$ cat config.mk
export PLATFORM = asap7
export DESIGN_NAME = aqp_sysctrl_gen
export DESIGN_NICKNAME = d
export VERILOG_FILES = /design/src/rtl/aqp_sysctrl_gen.sv
export SDC_FILE = /design/constraint.sdc
export NUM_CORES = 1
export LEC_CHECK = 0
export BUFFER_PORTS_ARGS = -buffer_cell BUFx2_ASAP7_75t_R
export CAP_MARGIN = 20
export CORE_MARGIN = 1.5
export CORE_UTILIZATION = 25
export CORNER = BC
export DETAILED_ROUTE_END_ITERATION = 12
export PLACE_DENSITY = 0.51
export SLEW_MARGIN = 20
export SYNTH_ARGS = -nofsm -noshare
export SYNTH_HDL_FRONTEND = slang
export SYNTH_SLANG_ARGS = --single-unit
$ cat constraint.sdc
# times in ps, capacitances in fF
create_clock -name sysclk -period 410 [get_ports sysclk]
set_input_delay 41 -clock sysclk [delete_from_list [all_inputs] [get_ports sysclk]]
set_output_delay 41 -clock sysclk [all_outputs]
set_load 10 [all_outputs]
$ cat src/rtl/aqp_sysctrl_gen.sv
// aqp_sysctrl_gen: system control block. Sequences the external and internal
// resets, generates the expansion-bus phi clock with its clock-enable, and
// provides NUM_CH programmable clock-enable channels.
// Optional watchdog: define AQP_SYSCTRL_WATCHDOG_EN to build it in.
module aqp_sysctrl_gen #(
  parameter int unsigned EXT_RST_BITS = 23,
  parameter int unsigned INT_RST_BITS = 5,
  parameter int unsigned PHI_HALF     = 4,
  parameter int unsigned NUM_CH       = 2,
  parameter int unsigned DIV_W        = 8,
  parameter int unsigned WDT_BITS     = 24
) (
  input  logic                    sysclk,
  input  logic                    reset_n,
  input  logic                    reset_req,
  input  logic [NUM_CH-1:0]       ch_en,
  input  logic [NUM_CH*DIV_W-1:0] ch_div,
  output logic                    ext_reset,
  output logic                    reset,
  output logic                    reset_done,
  output logic                    ebus_phi,
  output logic                    ebus_phi_clken,
  output logic [NUM_CH-1:0]       ch_clken,
  input  logic                    wdt_kick,
  output logic                    wdt_fired
);

  localparam int unsigned PW = (PHI_HALF > 1) ? $clog2(PHI_HALF) : 1;
  localparam logic [EXT_RST_BITS-1:0] EXT_LAST = EXT_RST_BITS'((1 << (EXT_RST_BITS - 1)) - 1);
  localparam logic [INT_RST_BITS-1:0] INT_LAST = INT_RST_BITS'((1 << (INT_RST_BITS - 1)) - 1);
  localparam logic [PW-1:0]           PHI_LAST = PW'(PHI_HALF - 1);

  typedef enum logic [1:0] {
    ST_EXT,
    ST_SYNC,
    ST_INT,
    ST_RUN
  } state_e;

  state_e                  state_q, state_d;
  logic [EXT_RST_BITS-1:0] ext_cnt_q, ext_cnt_d;
  logic [INT_RST_BITS-1:0] int_cnt_q, int_cnt_d;
  logic                    sync_cnt_q, sync_cnt_d;
  logic                    done_q, done_d;
  logic                    restart;

  logic [PW-1:0]           phi_cnt_q, phi_cnt_d;
  logic                    phi_int_q, phi_int_d;
  logic                    phi_clken_q, phi_clken_d;
  logic                    phi_out_q, phi_out_d;
  logic                    phi_tc;

  logic [NUM_CH-1:0][DIV_W-1:0] ch_cnt_q, ch_cnt_d;
  logic [NUM_CH-1:0]            ch_clken_q, ch_clken_d;

`ifdef AQP_SYSCTRL_WATCHDOG_EN
  logic [WDT_BITS-1:0] wdt_cnt_q, wdt_cnt_d;
  logic                wdt_fired_q, wdt_fired_d;
  logic                wdt_fire;

  assign wdt_fire = (state_q == ST_RUN) && (wdt_cnt_q == '1);
  assign restart  = reset_req | wdt_fire;

  // Watchdog counts RUN cycles since entry or last kick; expiry restarts the sequence
  always_comb begin
    wdt_cnt_d   = '0;
    wdt_fired_d = wdt_fired_q;
    if ((state_q == ST_RUN) && !wdt_kick && !wdt_fire) begin
      wdt_cnt_d = wdt_cnt_q + WDT_BITS'(1);
    end
    if (wdt_fire) begin
      wdt_fired_d = 1'b1;
    end else if (reset_req && (state_q == ST_RUN)) begin
      wdt_fired_d = 1'b0;
    end
  end

  // Watchdog registers
  always_ff @(posedge sysclk or negedge reset_n) begin
    if (!reset_n) begin
      wdt_cnt_q   <= '0;
      wdt_fired_q <= 1'b0;
    end else begin
      wdt_cnt_q   <= wdt_cnt_d;
      wdt_fired_q <= wdt_fired_d;
    end
  end

  assign wdt_fired = wdt_fired_q;
`else
  logic unused_wdt;

  assign unused_wdt = wdt_kick ^ WDT_BITS[0];
  assign restart    = reset_req;
  assign wdt_fired  = 1'b0;
`endif

  // Reset sequencer next-state: EXT -> SYNC (2 cycles) -> INT -> RUN, restart wins
  always_comb begin
    state_d    = state_q;
    ext_cnt_d  = '0;
    int_cnt_d  = '0;
    sync_cnt_d = 1'b0;
    if (restart) begin
      state_d = ST_EXT;
    end else begin
      unique case (state_q)
        ST_EXT: begin
          if (ext_cnt_q == EXT_LAST) state_d = ST_SYNC;
          else ext_cnt_d = ext_cnt_q + EXT_RST_BITS'(1);
        end
        ST_SYNC: begin
          if (sync_cnt_q) state_d = ST_INT;
          else sync_cnt_d = 1'b1;
        end
        ST_INT: begin
          if (int_cnt_q == INT_LAST) state_d = ST_RUN;
          else int_cnt_d = int_cnt_q + INT_RST_BITS'(1);
        end
        ST_RUN: begin
          state_d = ST_RUN;
        end
        default: state_d = ST_EXT;
      endcase
    end
    done_d = (state_d == ST_RUN) && (state_q != ST_RUN);
  end

  // Reset sequencer registers
  always_ff @(posedge sysclk or negedge reset_n) begin
    if (!reset_n) begin
      state_q    <= ST_EXT;
      ext_cnt_q  <= '0;
      int_cnt_q  <= '0;
      sync_cnt_q <= 1'b0;
      done_q     <= 1'b0;
    end else begin
      state_q    <= state_d;
      ext_cnt_q  <= ext_cnt_d;
      int_cnt_q  <= int_cnt_d;
      sync_cnt_q <= sync_cnt_d;
      done_q     <= done_d;
    end
  end

  assign ext_reset  = (state_q == ST_EXT);
  assign reset      = (state_q != ST_RUN);
  assign reset_done = done_q;

  // Phi divider: clken is registered so it coincides with the internal phi toggle
  always_comb begin
    phi_tc      = (phi_cnt_q == PHI_LAST);
    phi_cnt_d   = phi_tc ? '0 : phi_cnt_q + PW'(1);
    phi_int_d   = phi_int_q ^ phi_tc;
    phi_clken_d = phi_tc;
    phi_out_d   = phi_int_q;
  end

  // Phi registers, free-running from reset_n only
  always_ff @(posedge sysclk or negedge reset_n) begin
    if (!reset_n) begin
      phi_cnt_q   <= '0;
      phi_int_q   <= 1'b0;
      phi_clken_q <= 1'b0;
      phi_out_q   <= 1'b0;
    end else begin
      phi_cnt_q   <= phi_cnt_d;
      phi_int_q   <= phi_int_d;
      phi_clken_q <= phi_clken_d;
      phi_out_q   <= phi_out_d;
    end
  end

  assign ebus_phi       = phi_out_q;
  assign ebus_phi_clken = phi_clken_q;

  // Channel dividers: >= compare lets a lowered divide value take effect at once
  always_comb begin
    ch_cnt_d   = '0;
    ch_clken_d = '0;
    for (int unsigned i = 0; i < NUM_CH; i++) begin
      if (!reset && ch_en[i]) begin
        if (ch_cnt_q[i] >= ch_div[i*DIV_W +: DIV_W]) ch_clken_d[i] = 1'b1;
        else ch_cnt_d[i] = ch_cnt_q[i] + DIV_W'(1);
      end
    end
  end

  // Channel registers
  always_ff @(posedge sysclk or negedge reset_n) begin
    if (!reset_n) begin
      ch_cnt_q   <= '0;
      ch_clken_q <= '0;
    end else begin
      ch_cnt_q   <= ch_cnt_d;
      ch_clken_q <= ch_clken_d;
    end
  end

  assign ch_clken = ch_clken_q;

endmodule
==> impl_metrics.toml, run 1 <==
[worst_setup_path]
startpoint_type = "register"
cp_max_fo = 19
worst_ep_arrival_time_ps = 292
r2r_cells = 4
rr_endpoint = "ext_cnt_q[8]$_DFF_PN0_"
r2r_start = "ext_cnt_q[0]$_DFF_PN0_"
cp-end-kind = "register"
crit_type = "register to register"
r2r_slack_ps = 159
crit_required_ps = 451

[power]
cellLeakagePower_nw = 21.3
switching_share = 0.320
switchingPower_w = 0.0000813
pwr-share-seq = 0.447
p_int_w = 0.000173
ir_drop_uv = 1980
power_density_nw_per_um2 = 5160
clock_power_share = 0.454
pwr-share-comb = 0.100

[timing]
fin_crit_sh = 0.612
maxSlewHeadroom = 0.389
final-max-slew-violation-count = 0
setup_viol = 0
max_freq_mhz = 3980
worst_hold_slack_ps = 2.52
min_period_ps = 251
skew_ps = 3.29
rsz0062_at_grt = "false"
worst_pin_slew_ps = 195
hold_viol = 0
setup-tns-final_ps = 0

[logic_synthesis]
postSynthCellCount = 260
synth.avg_cell_area_sq_um = 0.161
synthAdderAreaFrac = 0.00626
ys.flop_type = "DFFASRHQNx1"
ys_ff_latch = 55
post_synth_and_or_nand_nor_area_fraction = 0.271
synthXorXnorAreaFrac = 0.0727
synth_comb_area_leader = "simple AND/OR/NAND/NOR gates"
synth-compound-area-share = 0.112
ys_warn_count = 1
netlist_area_sq_um = 41.9
synth_cell_types = 32
async_flop_share = 1.00
yosysSeqAreaShare = 0.497

[status]
status = "completed"

[hold_path]
min_from = "reset_req"
hold_class = "input port to register"
min_to = "state_q[1]$_DFF_PN0_"
min_path_cells = 2

[clocking]
cts_hold_buf = 0
post_cts.repair.setup_buffers = 0
clk_pin_slew_ps = 23
htree_levels = 2
clock_latency_ps = 45
cts_buffer_depth = 2
clkSinkCount = 55
cts_resized = 0
root_buffer = "BUFx4"
tritoncts = "built"
cts_buffers = 5

[finish]
mostFrequentLayoutCells = "DFFASRHQNx1, TIEHIx1, BUFx2"
fin_cells = 436
design_area_sq_um = 49.2
antenna_cells = 0
fin_nets = 363
area_growth_pct = 17.3
drive_above_1_share = 0.304

[drt]
drt-wirelength-per-cell_um = 1.63
drc = 0
vias_per_cell = 6.16
drt_wl_total_um = 709
ant_nets = 0
drtIter0Drc = 60
dr.pass1.iters = 4
vias = 2686

[die]
die_x_um = 16.0
die_h_um = 16.0
die_area_sq_um = 254
rows = 47
initial_core_util = 0.256
num_io_pins = 30
core-area_sq_um = 164

[global_route]
use_m4 = 0.0132
grt_usage = 0.0352
grt_pass1_vias = 2522
busiest_layer = "M2"
grt_start_max_net_pins = 56
grtUsagem2 = 0.0794
overflow = 0
grt_pass1_wl_mm = 1.18
m3_usage = 0.0695

[placed_design]
dp.cells = 428
gp_congestion = 0.518
portBuffers = 27
place_hpwl_um = 505
placed_area_sq_um = 48.3

[run]
drv_cap = 0
## worst max path at each step
stage,cells past startpoint,startpoint,endpoint
floorplan,5,ext_cnt_q[5]$_DFF_PN0_,ext_cnt_q[11]$_DFF_PN0_
global placement,4,ext_cnt_q[0]$_DFF_PN0_,ext_cnt_q[8]$_DFF_PN0_
CTS,4,ext_cnt_q[0]$_DFF_PN0_,ext_cnt_q[8]$_DFF_PN0_
finish,4,ext_cnt_q[0]$_DFF_PN0_,ext_cnt_q[8]$_DFF_PN0_
global route,4,ext_cnt_q[0]$_DFF_PN0_,ext_cnt_q[8]$_DFF_PN0_
detailed placement,4,ext_cnt_q[0]$_DFF_PN0_,ext_cnt_q[19]$_DFF_PN0_
## cells by family after synthesis
kind of cell    after synthesis
simple gates                120
buf+inv                      27
flops                        55
compound gates               35
other cells                   2
fa+ha+maj                     2
xor+xnor                     19
## cells in the mapped netlist (2+ instances only)
| library cell | number | area (sq um) |
|---|---|---|
| BUFx6f | 3 | 0.437 |
| AOI21x1 | 3 | 0.350 |
| OA222x2 | 2 | 0.350 |
| XNOR2x2 | 7 | 1.12 |
| OR5x1 | 6 | 0.700 |
| OR4x2 | 4 | 0.467 |
| AND3x1 | 24 | 2.10 |
| AND2x2 | 18 | 1.57 |
| MAJx2 | 2 | 0.262 |
| DFFASRHQNx1 | 55 | 20.8 |
| BUFx2 | 4 | 0.292 |
| OA31x2 | 2 | 0.437 |
| NAND2x1 | 12 | 1.05 |
| XOR2x2 | 12 | 1.92 |
| AND5x1 | 5 | 0.583 |
| NOR2x1 | 6 | 0.525 |
| OR3x4 | 2 | 0.262 |
| AOI211x1 | 2 | 0.350 |
| OA22x2 | 2 | 0.292 |
| OAI21x1 | 11 | 1.28 |
| AO21x1 | 3 | 0.262 |
| OA211x2 | 7 | 0.816 |
| INVx1 | 20 | 0.875 |
| OR4x1 | 10 | 1.02 |
| OR3x1 | 15 | 1.31 |
| AND4x1 | 9 | 0.919 |
| OR2x2 | 8 | 0.700 |
| AO31x2 | 2 | 0.467 |
## worst max-delay path, cell delays in order (launching register included)
cell and delay, ps:
DFFASRHQNx1 56, OR5x1 63, OR4x2 49, OA31x2 37, OA211x2 37
## flip-flops by register name, summed over array words and instances (netlist names)
| register | count |
|---|---|
| ch_clken | 2 |
| ch_cnt_q | 16 |
| ebus_phi | 1 |
| ebus_phi_clken | 1 |
| ext_cnt_q | 23 |
| int_cnt_q | 5 |
| phi_cnt_q | 2 |
| phi_int_q | 1 |
| reset_done | 1 |
| state_q | 2 |
| sync_cnt_q | 1 |
## final cells by class
cell class / instances / area [sq um]
multi-input cells: 176 / 19.4
clock inverters: 1 / 0.0875
repair buffers: 27 / 1.97
tie cells: 56 / 2.45
well taps: 94 / 2.74
inverters: 20 / 0.875
clock buffers: 7 / 0.816
flip-flops and latches: 55 / 20.8
fillers: 741 / 115
## power by group through the flow
stage                     Combinational (W)  Clock [W]  Sequential [W]
after floorplan                   0.0000158          0        0.000117
after global placement            0.0000251          0        0.000117
after detailed placement          0.0000253          0        0.000117
after CTS                         0.0000254   0.000119        0.000113
after global routing              0.0000271   0.000124        0.000114
final                             0.0000253   0.000115        0.000113
## stage by stage
stage / worst slack, ps / power, W / util
floorplan: 213 / 0.000133 / -
global placement: 164 / 0.000142 / 0.295
detailed placement: 164 / 0.000143 / 0.295
CTS: 160 / 0.000258 / 0.300
global route: 151 / 0.000264 / 0.300
finish: 159 / 0.000254 / 0.300
## per-layer routing
metal  part of all wire  vias to the layer above  wire length, um
M5                0.020                        0               14
M3                 0.47                       86              336
M7                    0                        -                0
M1                    -                     1035                -
M4                0.061                       15               43
M2                 0.44                     1550              314
M6                    0                        0                0
No activity file was read; power rests on OpenSTA's default activity.
==> run 2, diff against run 1 <==
==> constraint.sdc (replaced) <==
# times in ps, capacitances in fF
create_clock -name sysclk -period 235 [get_ports sysclk]
set_input_delay 23.5 -clock sysclk [delete_from_list [all_inputs] [get_ports sysclk]]
set_output_delay 23.5 -clock sysclk [all_outputs]
set_load 10 [all_outputs]
==> run 2 against run 1 <==
Effect of this change:
- the flow now finishes with violations (hold timing)
- largest power group is now registers
- sequential cell count is the same
- largest cell class unchanged
- clock skew shrank 0.29 ps
- critical endpoint is now ext_cnt_q[19]$_DFF_PN0_
- final area up 1.4%
==> impl_metrics.toml, run 2 (same netlist as run 1, synthesis figures left out) <==
[worst_setup_path]
crit_type = "register to register"
cp-end-kind = "register"
cp_max_fo = 19
critical-path-max-stage-delay_ps = 55
startpoint_type = "register"
worst_ep_arrival_time_ps = 257
crit_chain = "OR5x1 > OR4x2 > OA31x2 > OA211x2"
slowest_stage = "DFFASRHQNx1"
crit_required_ps = 276

[placed_design]
post-place-ws_ps = 21.8
gp_congestion = 0.511
place_hpwl_um = 524
portBuffers = 27

[timing]
worst_pin_slew_ps = 108
worst_hold_slack_ps = -2.37
setup_viol = 0
min_period_ps = 216
rsz0062_at_grt = "false"
hold_viol = 3
setup-tns-final_ps = 0
fin_crit_sh = 0.920
maxSlewHeadroom = 0.664
max_freq_mhz = 4630
setup_ws_ps = 18.8
skew_ps = 3.00
final-max-slew-violation-count = 0

[clocking]
root_buffer = "BUFx4"
tritoncts = "built"
clk_pin_slew_ps = 22
htree_levels = 2
cts_buffer_depth = 2
clock_latency_ps = 45
clkSinkCount = 55
cts_resized = 0
cts_buffers = 5

[drt]
drc = 0
vias = 2725
vias_per_cell = 6.11
drtIter0Drc = 49
drt_wl_total_um = 725
ant_nets = 0
dr.pass1.iters = 2
drt-wirelength-per-cell_um = 1.63

[global_route]
grt_start_max_net_pins = 30
grt_pass1_wl_mm = 1.21
grt_pass1_vias = 2567
grt_usage = 0.0361
overflow = 0

[finish]
fillers = 766
area_growth_pct = 19.0
fin_util = 0.305
mostFrequentLayoutCells = "DFFASRHQNx1, TIEHIx1, BUFx2"
reg_top3 = "ext_cnt_q (23), ch_cnt_q (16), int_cnt_q (5)"
antenna_cells = 0
regMostFlops = "ext_cnt_q"
fin_nets = 373
largest_register_ffs = 23
drive_above_1_share = 0.324

[status]
status = "finished, violations left"
violations = "hold timing"

[die]
die_h_um = 16.0
num_io_pins = 30
die_x_um = 16.0
rows = 47
initial_core_util = 0.256
core-area_sq_um = 164
die_area_sq_um = 254

[power]
cellLeakagePower_nw = 22.1
power_density_nw_per_um2 = 8390
ir_drop_uv = 2560

[run]
drv_cap = 0

[hold_path]
hold_class = "input port to asynchronous set/reset pin"
==> run 2: changes by cell type in the layout (fill, tap and decap cells not counted), sizes merged <==
cell  delta
INV      +1
BUF      +9
==> run 2: critical path, delay by kind of cell, from the launching register on <==
kind | cells | cell delay [ps]
simple gates | 2 | 82
compound gates | 2 | 74
flops | 1 | 55
==> run 2: worst paths after layout <==
check                                        from                       to  slack, ps  cells past startpoint
hold reg to reg            phi_cnt_q[0]$_DFF_PN0_   phi_cnt_q[0]$_DFF_PN0_         36                      0
setup / recovery           ext_cnt_q[1]$_DFF_PN0_  ext_cnt_q[19]$_DFF_PN0_         19                      4
max in group asynchronous                 reset_n   int_cnt_q[1]$_DFF_PN0_        177                      3
min in group sysclk                     reset_req     state_q[0]$_DFF_PN0_          5                      4
hold / removal                            reset_n   ext_cnt_q[9]$_DFF_PN0_         -2                      2
setup reg to reg           ext_cnt_q[1]$_DFF_PN0_  ext_cnt_q[19]$_DFF_PN0_         19                      4
==> run 2: per-layer routing <==
layer / global-route usage / wire [um] / vias up / part of all wire
M5: 0.0103 / 16 / 0 / 0.022
M3: 0.0671 / 337 / 72 / 0.46
M6: 0 / 0 / 0 / 0
M1: - / - / 1055 / -
M7: 0 / 0 / - / 0
M4: 0.0141 / 44 / 16 / 0.061
M2: 0.0850 / 327 / 1582 / 0.45
==> run 2: report_power, final <==
part | switching [W] | internal, W | total [W] | leakage (nW)
Sequential | 0.00000185 | 0.000195 | 0.000197 | 5.53
Combinational | 0.0000280 | 0.0000196 | 0.0000476 | 16.1
Clock | 0.000112 | 0.0000617 | 0.000174 | 0.522
Total | 0.000142 | 0.000277 | 0.000418 | 22.1
==> run 2: timing repair <==
item	CTS	global route
setup buffers	0	0
hold buffers	4	0
hold endpoints to repair	29	0
==> run 2: cell type report <==
type                       instances  area (sq um)  share of cell area
clock buffer                       6         0.583              0.0117
clock inverter                     2         0.146             0.00292
inverter                          20         0.875              0.0175
multi-input combinational        176          19.4               0.389
sequential                        55          20.8               0.418
tap                               94          2.74              0.0550
tie                               56          2.45              0.0491
timing repair buffer              37          2.84              0.0570
==> run 2: per-stage QoR <==
stage                     cell area [sq um]  hold slack [ps]  cells  total power [W]
after CTS                              49.9             2.53    446         0.000425
final                                  49.9            -2.37    446         0.000418
after global routing                   49.9             1.85    446         0.000438
after global placement                 48.9             34.5    434         0.000250
after floorplan                        44.3             6.60    314         0.000232
after detailed placement               48.9             34.5    434         0.000250
==> run 3, diff against run 2 <==
--- a/config.mk
+++ b/config.mk
@@ -5,13 +5,13 @@
 export SDC_FILE = /design/constraint.sdc
 export NUM_CORES = 1
 export LEC_CHECK = 0
+export ABC_AREA = 1
 export BUFFER_PORTS_ARGS = -buffer_cell BUFx2_ASAP7_75t_R
-export CAP_MARGIN = 20
 export CORE_MARGIN = 1.5
 export CORE_UTILIZATION = 25
 export CORNER = BC
 export DETAILED_ROUTE_END_ITERATION = 12
-export PLACE_DENSITY = 0.51
+export PLACE_DENSITY_LB_ADDON = 0.2
 export SLEW_MARGIN = 20
 export SYNTH_ARGS = -nofsm -noshare
 export SYNTH_HDL_FRONTEND = slang
==> run 3 against run 2 <==
Effect of this change:
- the run now ends clean
- combinational power is 7.6% higher
- power is 4.4% higher
- final area is 10% higher
- cell count is 15% higher
- synthesized area is 12% higher
- maximum frequency is 8.6% higher
- global-route usage is 0.25 points lower
- first-iteration DRC count is 24% lower
- critical path depth is 3 higher
- setup slack better by 17 ps
- critical endpoint is now ext_cnt_q[12]$_DFF_PN0_
- largest cell class is now multi-input combinational cells
==> impl_metrics.toml, run 3 <==
[status]
status = "completed"

[drt]
drtIter0Drc = 37
drt-wirelength-per-cell_um = 1.40
top_layer_used = "M5"
ant_nets = 0
drc = 0
vias = 2674
drt_wl_total_um = 720
dr.pass1.iters = 3
m3_wirelength_um = 339
m4_wirelength_um = 36
wl_m2_um = 312
vias_per_cell = 5.19

[finish]
mostFrequentLayoutCells = "NOR2x1, DFFASRHQNx1, TIEHIx1"
seqCellArea_sq_um = 20.8
fin_nets = 437
design_area_sq_um = 55.0
antenna_cells = 0
multiInputGateArea_sq_um = 23.4
final_common_cell = "NOR2x1"
drive_above_1_share = 0.246
largest_register_ffs = 23
reg_top3 = "ext_cnt_q (23), ch_cnt_q (16), int_cnt_q (5)"
fillers = 890
regMostFlops = "ext_cnt_q"
area_growth_pct = 17.3

[logic_synthesis]
synthXorXnorAreaFrac = 0.113
ys_ff_latch = 55
yosysTopAreaCell = "DFFASRHQNx1"
async_flop_share = 1.00
synth.avg_cell_area_sq_um = 0.144
postSynthCellCount = 326
synth_comb_area_leader = "simple AND/OR/NAND/NOR gates"
synthAdderAreaFrac = 0.0112
netlist.area_leader.share = 0.444
synth_common_cells = "NOR2x1, DFFASRHQNx1, INVx1"
synth.area.top_cells = "DFFASRHQNx1, NOR2x1, XOR2x2, NAND2x1, INVx1"
synth-compound-area-share = 0.0752
post_synth_and_or_nand_nor_area_fraction = 0.299
synth.most_common_cell = "NOR2x1"
synth_cell_types = 26
netlist_area_sq_um = 46.9
ys_warn_count = 1
ys.flop_type = "DFFASRHQNx1"
yosysSeqAreaShare = 0.444

[worst_setup_path]
critical-path-max-stage-delay_ps = 54
cp-end-kind = "register"
rr_endpoint = "ext_cnt_q[12]$_DFF_PN0_"
crit_required_ps = 266
slowest_stage = "DFFASRHQNx1"
path_common_cell = "NOR2x2"
worst_ep_arrival_time_ps = 230
r2r_cells = 7
r2r_slack_ps = 36
cp_max_fo = 20
r2r_start = "ext_cnt_q[0]$_DFF_PN0_"
crit_family = "simple AND/OR/NAND/NOR gates"
crit_chain = "NOR2x2 > NAND2x2 > NOR2x2 > NAND3x2 > OAI21x1 > BUFx6f > NOR3x1"
setup.worst_path.start = "ext_cnt_q[0]$_DFF_PN0_"
crit_type = "register to register"
critical_path_buf_inv_count = 1
startpoint_type = "register"

[global_route]
grt_pass1_wl_mm = 1.23
grt_start_max_net_pins = 31
grt_usage = 0.0336
grt_pass1_vias = 2653
overflow = 0

[power]
p_int_w = 0.000287
ir_drop_uv = 4000
clock_power_share = 0.433
switchingPower_w = 0.000150
cellLeakagePower_nw = 24.6
pwr-share-seq = 0.450
pwr-share-comb = 0.117
power_density_nw_per_um2 = 7940
switching_share = 0.344

[clocking]
cts_buffers = 5
tritoncts = "built"
clock_latency_ps = 46
cts_buffer_depth = 2
root_buffer = "BUFx4"
htree_levels = 2
cts_resized = 0
post_cts.repair.setup_buffers = 0
cts_hold_buf = 2
clk_pin_slew_ps = 23
clkSinkCount = 55

[placed_design]
gp_congestion = 0.507
placed_area_sq_um = 54.1
place_hpwl_um = 551
portBuffers = 27

[timing]
skew_ps = 4.13
min_period_ps = 199
final-max-slew-violation-count = 0
maxSlewHeadroom = 0.696
hold_viol = 0
max_freq_mhz = 5020
setup-tns-final_ps = 0
fin_crit_sh = 0.847
setup_viol = 0
worst_pin_slew_ps = 97.2
rsz0062_at_grt = "false"

[die]
num_io_pins = 30
core-area_sq_um = 184
die_area_sq_um = 279
rows = 50
die_h_um = 16.7
initial_core_util = 0.254
die_x_um = 16.7

[run]
drv_cap = 0

[hold_path]
hold_class = "input port to asynchronous set/reset pin"
[run 3: changes by cell type in the layout (fill, tap and decap cells not counted), sizes merged, moves of 8 or more]
cell / before / now
INV: 22 / 53
OR3: 17 / 1
XOR2: 12 / 25
NAND2: 12 / 29
AOI21: 3 / 11
OR4: 14 / 1
NOR2: 6 / 72
AND4: 9 / 0
AND3: 24 / 12
[run 3: power groups by stage]
stage	combinational (W)	clock, W	sequential [W]
3_5_place_dp	0.0000511	0	0.000203
2_1_floorplan	0.0000329	0	0.000203
5_1_grt	0.0000549	0.000208	0.000197
6_report	0.0000512	0.000189	0.000197
3_3_place_gp	0.0000509	0	0.000203
4_1_cts	0.0000519	0.000199	0.000197
[run 3: worst max-delay path by stage]
stage / cells after the start / to / slack [ps]
3_5_place_dp: 7 / ext_cnt_q[20]$_DFF_PN0_ / 40
6_report: 7 / ext_cnt_q[12]$_DFF_PN0_ / 36
4_1_cts: 7 / ext_cnt_q[12]$_DFF_PN0_ / 36
3_3_place_gp: 7 / ext_cnt_q[20]$_DFF_PN0_ / 42
2_1_floorplan: 7 / ext_cnt_q[20]$_DFF_PN0_ / 58
5_1_grt: 7 / ext_cnt_q[12]$_DFF_PN0_ / 25
[run 3: layout make-up]
type | instances | share of cell area
clock inverter | 1 | 0.00185
tie | 56 | 0.0445
tap | 100 | 0.0530
multi-input combinational | 214 | 0.424
clock buffer | 6 | 0.0125
timing repair buffer | 31 | 0.0437
sequential | 55 | 0.379
inverter | 52 | 0.0413
[run 3: metal layers]
| layer | GRT usage | vias up |
|---|---|---|
| M7 | 0 | - |
| M6 | 0 | 0 |
| M5 | 0.0138 | 0 |
| M4 | 0.0128 | 22 |
| M3 | 0.0644 | 67 |
| M2 | 0.0732 | 1480 |
| M1 | - | 1105 |
[run 3: metrics by stage]
stage / setup WS, ps / power (W) / util / hold WS, ps / std cells
2_1_floorplan: 57.8 / 0.000236 / - / 6.60 / 380
3_3_place_gp: 42.4 / 0.000254 / 0.293 / 35.0 / 506
3_5_place_dp: 40.1 / 0.000255 / 0.293 / 35.4 / 506
4_1_cts: 35.7 / 0.000448 / 0.298 / 0.454 / 515
5_1_grt: 24.9 / 0.000460 / 0.298 / 0.199 / 515
6_report: 36.0 / 0.000437 / 0.298 / 2.23 / 515
[run 3: logic make-up (layout without fill, tap and decap cells)]
logic type | Yosys count | count (layout)
and+or+nand+nor | 145 | 145
DFF | 55 | 55
buffers and inverters | 55 | 90
xor gates and xnor gates | 33 | 33
AOI/OAI and AO/OA | 32 | 32
adders and majority gates | 4 | 4
other | 2 | 56
